===== src/rtl/conv_tap_mac_pkg.sv =====
// conv_pkg: shared helpers for the convolution tap MAC and later 2-D stages.
//   prod_w     - width of one signed tap x coefficient product
//   acc_w      - width of the product sum (headroom for N products)
//   ident_coef - centre-tap coefficient of the identity kernel
//   round_bias - round-half-up bias added before the fixed-point shift
package conv_pkg;

    function automatic int prod_w(input int b, input int cw);
        return b + cw + 1;
    endfunction

    function automatic int acc_w(input int b, input int cw, input int n);
        return b + cw + 1 + $clog2(n);
    endfunction

    // 1.0 in the fixed-point scale, clipped to the largest positive coefficient.
    function automatic longint ident_coef(input int cw, input int shift);
        longint one_q;
        longint max_q;
        one_q = longint'(1) << shift;
        max_q = (longint'(1) << (cw - 1)) - 1;
        return (one_q > max_q) ? max_q : one_q;
    endfunction

    function automatic longint round_bias(input int shift);
        return (shift == 0) ? longint'(0) : (longint'(1) << (shift - 1));
    endfunction

endpackage


===== src/rtl/conv_tap_mac_if.sv =====
// conv_tap_mac_if: streaming tap input, coefficient control and pixel output.
//   in_valid    - taps valid this cycle
//   taps[N]     - unsigned window pixels, taps[0] newest
//   frame_start - restart window fill tracking
//   coef_wr/coef_idx/coef_data - shadow coefficient bank write
//   coef_commit - copy shadow bank to active bank
//   dout/dout_valid - result pixel
// master = upstream integrator, slave = MAC.
interface conv_tap_mac_if
    import conv_pkg::*;
#(
    parameter int N  = 11,
    parameter int B  = 8,
    parameter int CW = 8
);
    logic                    in_valid;
    logic [B-1:0]            taps [N];
    logic                    frame_start;
    logic                    coef_wr;
    logic [$clog2(N)-1:0]    coef_idx;
    logic signed [CW-1:0]    coef_data;
    logic                    coef_commit;
    logic [B-1:0]            dout;
    logic                    dout_valid;

    modport master (
        output in_valid, taps, frame_start, coef_wr, coef_idx, coef_data, coef_commit,
        input  dout, dout_valid
    );

    modport slave (
        input  in_valid, taps, frame_start, coef_wr, coef_idx, coef_data, coef_commit,
        output dout, dout_valid
    );
endinterface


===== src/rtl/conv_tap_mac_round_sat.sv =====
// conv_round_sat: combinational round-half-up, arithmetic shift and clamp of
// a signed accumulator to an unsigned B-bit pixel.
//   sum_i - signed accumulator (AW bits)
//   pix_o - clamped pixel (B bits)
// Optional macro CONV_TAP_MAC_ABS_OUT_EN: negative results map to their
// magnitude (edge-detect kernels) instead of clamping to 0.
module conv_round_sat
    import conv_pkg::*;
#(
    parameter int B     = 8,
    parameter int AW    = 21,
    parameter int SHIFT = 7
) (
    input  logic signed [AW-1:0] sum_i,
    output logic        [B-1:0]  pix_o
);
    // One extra bit so adding the bias can never wrap.
    localparam int RW = AW + 1;
    localparam logic signed [RW-1:0] BIAS    = RW'(round_bias(SHIFT));
    localparam logic signed [RW-1:0] PIX_MAX = RW'((longint'(1) << B) - 1);

    function automatic logic signed [RW-1:0] round_shift(input logic signed [AW-1:0] s);
        return (RW'(s) + BIAS) >>> SHIFT;
    endfunction

    function automatic logic [B-1:0] sat_pix(input logic signed [RW-1:0] v);
        if (v < 0)            return '0;
        else if (v > PIX_MAX) return '1;
        else                  return v[B-1:0];
    endfunction

    logic signed [RW-1:0] r;
    logic signed [RW-1:0] mag;

    always_comb begin
        r = round_shift(sum_i);
`ifdef CONV_TAP_MAC_ABS_OUT_EN
        mag = (r < 0) ? -r : r;
`else
        mag = r;
`endif
        pix_o = sat_pix(mag);
    end
endmodule


===== src/rtl/conv_tap_mac.sv =====
// conv_tap_mac: streaming N-tap convolution MAC behind the pixel shift register.
// Three register stages (multiply, sum, round/saturate), one sample per cycle.
// Coefficients are double-buffered: shadow bank written by coef_wr, copied
// atomically to the active bank by coef_commit.
//   clk, rst - clock, synchronous active-high reset
//   bus      - conv_tap_mac_if slave (taps in, coefficient control, dout out)
// Optional macro CONV_TAP_MAC_ABS_OUT_EN (in conv_round_sat): output |r|.
module conv_tap_mac
    import conv_pkg::*;
#(
    parameter int N     = 11,
    parameter int B     = 8,
    parameter int CW    = 8,
    parameter int SHIFT = 7
) (
    input  logic               clk,
    input  logic               rst,
    conv_tap_mac_if.slave      bus
);
    localparam int PW    = prod_w(B, CW);
    localparam int AW    = acc_w(B, CW, N);
    localparam int CNT_W = $clog2(N + 2);
    localparam logic signed [CW-1:0] ID_COEF = CW'(ident_coef(CW, SHIFT));

    logic signed [CW-1:0] shadow_q [N];
    logic signed [CW-1:0] active_q [N];

    logic [CNT_W-1:0]     cnt_q, cnt_d;
    logic                 vld_p0;
    logic signed [PW-1:0] prod_p1_q [N];
    logic                 vld_p1_q;
    logic signed [AW-1:0] sum_d, sum_p2_q;
    logic                 vld_p2_q;
    logic [B-1:0]         pix_p3;
    logic [B-1:0]         dout_q;
    logic                 dout_valid_q;

    // Commit copies the shadow value from before any same-cycle write.
    always_ff @(posedge clk) begin
        if (rst) begin
            for (int i = 0; i < N; i++) begin
                shadow_q[i] <= (i == N / 2) ? ID_COEF : '0;
                active_q[i] <= (i == N / 2) ? ID_COEF : '0;
            end
        end else begin
            if (bus.coef_commit)
                active_q <= shadow_q;
            if (bus.coef_wr && (int'(bus.coef_idx) < N))
                shadow_q[bus.coef_idx] <= bus.coef_data;
        end
    end

    // Window fill: a sample is valid only once N samples of this frame exist.
    always_comb begin
        logic [CNT_W-1:0] base;
        logic [CNT_W-1:0] inc;
        base   = bus.frame_start ? '0 : cnt_q;
        inc    = base + CNT_W'(1);
        cnt_d  = base;
        vld_p0 = 1'b0;
        if (bus.in_valid) begin
            cnt_d  = (inc > CNT_W'(N)) ? CNT_W'(N) : inc;
            vld_p0 = (inc >= CNT_W'(N));
        end
    end

    always_ff @(posedge clk) begin
        if (rst) cnt_q <= '0;
        else     cnt_q <= cnt_d;
    end

    // ---- stage p1: per-tap signed products ----
    always_ff @(posedge clk) begin
        for (int i = 0; i < N; i++)
            prod_p1_q[i] <= PW'($signed({1'b0, bus.taps[i]})) * PW'(active_q[i]);
    end

    always_ff @(posedge clk) begin
        if (rst) vld_p1_q <= 1'b0;
        else     vld_p1_q <= vld_p0;
    end

    // ---- stage p2: sum of products ----
    always_comb begin
        sum_d = '0;
        for (int i = 0; i < N; i++)
            sum_d = sum_d + AW'(prod_p1_q[i]);
    end

    always_ff @(posedge clk) begin
        sum_p2_q <= sum_d;
    end

    always_ff @(posedge clk) begin
        if (rst) vld_p2_q <= 1'b0;
        else     vld_p2_q <= vld_p1_q;
    end

    // ---- stage p3: round, shift, saturate; dout holds between valid samples ----
    conv_round_sat #(
        .B     (B),
        .AW    (AW),
        .SHIFT (SHIFT)
    ) u_round_sat (
        .sum_i (sum_p2_q),
        .pix_o (pix_p3)
    );

    always_ff @(posedge clk) begin
        if (rst) begin
            dout_q       <= '0;
            dout_valid_q <= 1'b0;
        end else begin
            dout_valid_q <= vld_p2_q;
            if (vld_p2_q)
                dout_q <= pix_p3;
        end
    end

    assign bus.dout       = dout_q;
    assign bus.dout_valid = dout_valid_q;
endmodule

===== src/flat_wrapper.sv =====
// flat-port wrapper written by rule: the top's interface ports become plain ports
module conv_tap_mac_flat import conv_pkg::*;
#(
    parameter int N     = 11,
    parameter int B     = 8,
    parameter int CW    = 8,
    parameter int SHIFT = 7
)
  (clk, rst, bus_in_valid, bus_taps, bus_frame_start, bus_coef_wr, bus_coef_idx, bus_coef_data, bus_coef_commit, bus_dout, bus_dout_valid);
  conv_tap_mac_if #(.N(N), .B(B), .CW(CW)) bus_i ();
  input  logic clk;
  input  logic rst;
  input wire logic [$bits(bus_i.in_valid)-1:0] bus_in_valid;
  input wire logic [$bits(bus_i.taps)-1:0] bus_taps;
  input wire logic [$bits(bus_i.frame_start)-1:0] bus_frame_start;
  input wire logic [$bits(bus_i.coef_wr)-1:0] bus_coef_wr;
  input wire logic [$bits(bus_i.coef_idx)-1:0] bus_coef_idx;
  input wire logic [$bits(bus_i.coef_data)-1:0] bus_coef_data;
  input wire logic [$bits(bus_i.coef_commit)-1:0] bus_coef_commit;
  output wire logic [$bits(bus_i.dout)-1:0] bus_dout;
  output wire logic [$bits(bus_i.dout_valid)-1:0] bus_dout_valid;
  assign bus_i.in_valid = bus_in_valid;
  assign bus_i.taps = {>>{bus_taps}};
  assign bus_i.frame_start = bus_frame_start;
  assign bus_i.coef_wr = bus_coef_wr;
  assign bus_i.coef_idx = bus_coef_idx;
  assign bus_i.coef_data = bus_coef_data;
  assign bus_i.coef_commit = bus_coef_commit;
  assign bus_dout = bus_i.dout;
  assign bus_dout_valid = bus_i.dout_valid;
  conv_tap_mac #(.N(N), .B(B), .CW(CW), .SHIFT(SHIFT)) u_core (.clk(clk), .rst(rst), .bus(bus_i));
endmodule

===== config.mk =====
export PLATFORM = asap7
export DESIGN_NAME = conv_tap_mac_flat
export DESIGN_NICKNAME = d
export VERILOG_FILES = /design/src/rtl/conv_tap_mac_pkg.sv /design/src/rtl/conv_tap_mac_if.sv /design/src/rtl/conv_tap_mac_round_sat.sv /design/src/rtl/conv_tap_mac.sv /design/src/flat_wrapper.sv
export SDC_FILE = /design/constraint.sdc
export NUM_CORES = 2
export LEC_CHECK = 0
export ABC_AREA = 1
export BUFFER_PORTS_ARGS = -buffer_cell BUFx2_ASAP7_75t_R
export CAP_MARGIN = 20
export CORE_UTILIZATION = 36
export CORNER = BC
export DETAILED_ROUTE_END_ITERATION = 8
export GPL_ROUTABILITY_DRIVEN = 1
export GPL_TIMING_DRIVEN = 1
export SYNTH_ARGS = -nofsm -noshare
export SYNTH_HDL_FRONTEND = slang
export SYNTH_SLANG_ARGS = --single-unit

===== constraint.sdc =====
# times in ps, capacitances in fF
create_clock -name clk -period 1540 [get_ports clk]
set_input_delay 77 -clock clk [delete_from_list [all_inputs] [get_ports clk]]
set_output_delay 77 -clock clk [all_outputs]
set_load 1 [all_outputs]

==> impl_metrics.py <==
metrics = {
    "status": {
        "outcome": "finished, final reports clean",
    },
    "detailed_routing": {
        "first_pass_iters": 6,
        "routed_wl_um": 10900,
        "ant_nets": 0,
        "vias_per_cell": 6.60,
        "drc": 0,
        "wl_per_cell_um": 2.22,
        "initialDrtViolationCount": 773,
        "num_vias": 32344,
    },
    "synth": {
        "yosys-top-cells-count": "INVx1 (1243), NOR2x1 (673), FAx1 (579), DFFHQNx1 (382), XOR2x2 (354)",
        "yosys_register_bits": 382,
        "yosysMostFrequentCell": "INVx1",
        "synthTopCellsByArea": "FAx1 (22%), DFFHQNx1 (21%), NOR2x1 (11%)",
        "synth_top_area_share_pct": 22.5,
        "syn_nets": 5203,
        "yosysTopAreaCell": "FAx1",
        "ys_warn_count": 1,
        "seq_area_frac_synth_pct": 21.2,
        "synth_flop_cell": "DFFHQNx1",
        "synth_cells": 4518,
        "synthArstFlopShare_pct": 0,
        "ys_types": 42,
        "avgSynthCellArea_um2": 0.116,
        "syn-cell-area_um2": 526,
    },
    "setup_path": {
        "regToRegSetupSlack_ps": 875,
        "cp-end-kind": "flip-flop",
        "crit_arrival_ps": 728,
        "r2r-end": "u_core.sum_p2_q[20]$_DFF_P_",
        "rr_startpoint": "u_core.prod_p1_q[1][3]$_DFF_P_",
        "worstSetupStartpointType": "flip-flop",
        "cp.required_ps": 1603,
        "r2r_cells": 23,
        "crit_type": "flip-flop to flip-flop",
        "cp_max_fo": 4,
    },
    "cts": {
        "clock_path_buffers": 3,
        "cts.sinks": 382,
        "cts.clk_slew.worst_paths_ps": 18,
        "h-tree-depth": 1,
        "numCtsBuffers": 23,
        "worstSkewPairLatency_ps": 78,
        "cts_hold_buf": 0,
        "cts_tree": "built",
        "clockRootBuffer": "BUFx8",
        "cts_setup_buffers": 0,
        "ctsResizeCount": 0,
    },
    "cells_and_area": {
        "area_delta_synth_final_pct": 3.89,
        "drive_above_1_share_pct": 22.8,
        "nets": 5214,
        "num-fill-cells": 7033,
        "antenna_cells": 0,
    },
    "hold_path": {
        "min_from": "bus_coef_data[3]",
        "hold_path_depth": 2,
        "min_path_type": "input pin to flip-flop",
        "hold_end": "u_core.shadow_q[75]$_SDFFE_PP0P_",
    },
    "sta": {
        "period_minus_slack_ps": 665,
        "skew_ps": 9.17,
        "hold_viol": 0,
        "slew_headroom_pct": 22.4,
        "slew_viol_final": 0,
        "setup_tns_ps": 0,
        "fin_crit_sh_pct": 43.2,
        "rsz0062_at_grt": "no",
        "setup_violations": 0,
        "max_freq_mhz": 1500,
        "worstMarginPinSlew_ps": 248,
    },
    "run": {
        "maxCapViolCount": 0,
    },
    "floorplanning": {
        "start_util_pct": 36.2,
        "ioPinCount": 115,
        "dieArea_um2": 1620,
        "core_area_um2": 1450,
        "die_h_um": 40.2,
        "die_w_um": 40.2,
        "rows": 141,
    },
    "grt": {
        "track_usage_pct": 8.25,
        "grt_pass1_vias": 30876,
        "grt-ovfl-total": 0,
        "grt_start_max_net_pins": 86,
        "grt_pass1_wl_um": 17000,
    },
    "place": {
        "routabilityCongestion": 0.587,
        "portBuffers": 114,
        "post-dp-hpwl_um": 8990,
    },
}
[worst max path at each step]
stage | start | endpoint | slack (ps) | depth (start not counted)
6_report | u_core.prod_p1_q[1][3]$_DFF_P_ | u_core.sum_p2_q[20]$_DFF_P_ | 875 | 23
4_1_cts | u_core.prod_p1_q[2][3]$_DFF_P_ | u_core.sum_p2_q[20]$_DFF_P_ | 876 | 23
5_1_grt | u_core.prod_p1_q[2][15]$_DFF_P_ | u_core.sum_p2_q[20]$_DFF_P_ | 840 | 20
3_5_place_dp | u_core.prod_p1_q[2][15]$_DFF_P_ | u_core.sum_p2_q[20]$_DFF_P_ | 875 | 20
2_1_floorplan | u_core.prod_p1_q[1][15]$_DFF_P_ | u_core.sum_p2_q[20]$_DFF_P_ | 916 | 20
3_3_place_gp | u_core.prod_p1_q[1][15]$_DFF_P_ | u_core.sum_p2_q[20]$_DFF_P_ | 882 | 20
[cell type report]
type | count | area, um^2 | area share [%]
Clock buffer | 29 | 8.40 | 1.54
Clock inverter | 13 | 3.09 | 0.566
Inverter | 1259 | 55.5 | 10.2
Multi-Input combinational cell | 2744 | 349 | 63.9
Sequential cell | 382 | 111 | 20.4
Tap cell | 353 | 10.3 | 1.88
Timing Repair Buffer | 119 | 8.81 | 1.61
[logic make-up (layout without fill, tap and decap cells)]
family,Yosys count,count (layout),synth area share (%)
compound gates,570,570,11.4
buf+inv,1392,1420,12.5
simple gates,1180,1180,19.9
xor+xnor,402,402,12.3
flops,382,382,21.2
fa+ha+maj,592,592,22.8
[sequential cells by signal, summed over array words and instances, names as in the netlist]
name and cells:
u_core.bus.dout_valid 1, u_core.cnt_q 4, u_core.active_q 88, u_core.vld_p2_q 1, u_core.sum_p2_q 15, u_core.shadow_q 88, u_core.prod_p1_q 176, u_core.vld_p1_q 1
u_core.bus.dout 8
[metrics by stage]
step | cells | worst slack, ps | hold WS [ps] | util (%) | area, um^2
after global routing | 4899 | 840 | 14.1 | 37.6 | 546
after global placement | 4857 | 882 | 33.1 | 36.8 | 535
after CTS | 4899 | 876 | 10.4 | 37.6 | 546
final | 4899 | 875 | 21.2 | 37.6 | 546
after detailed placement | 4857 | 875 | 33.4 | 36.8 | 535
after floorplan | 4518 | 916 | 32.7 | - | 526
[per-layer routing]
metal  GRT usage (%)  wire, um
M2              20.4      4280
M3              17.3      5530
M4              1.33       904
M5             0.915       186
M6                 0         0
M7                 0         0
[critical path: stages, from the launching register on]
cell	delay, ps
DFFHQNx1	36
INVx1	12
FAx1	55
NOR2x1	17
INVx1	14
NAND2x1	15
NOR2x1	11
AO21x1	22
AND4x1	16
OR2x2	20
AO21x1	20
OAI21x1	13
FAx1	80
FAx1	74
FAx1	56
INVx1	17
FAx1	50
XOR2x2	34
AND2x2	17
AO21x1	17
NOR2x1	10
OAI21x1	9
NAND2x1	9
XOR2x2	24
[layout by cell type (no fill, tap or decap), types with 14 or more instances in the layout]
cell	instances
AND2x2	135
AND3x1	42
AO21x1	136
AO221x1	14
AO32x1	26
AOI21x1	57
BUFx16f	20
BUFx2	114
DFFHQNx1	382
FAx1	579
INVx1	1241
NAND2x1	296
NOR2x1	673
OA211x2	85
OA21x2	212
OAI21x1	31
XNOR2x2	42
XOR2x2	354
Power is left out: the tool's default activity adds up to more than one toggle a clock period on the data nets, which glitch-free logic cannot reach.
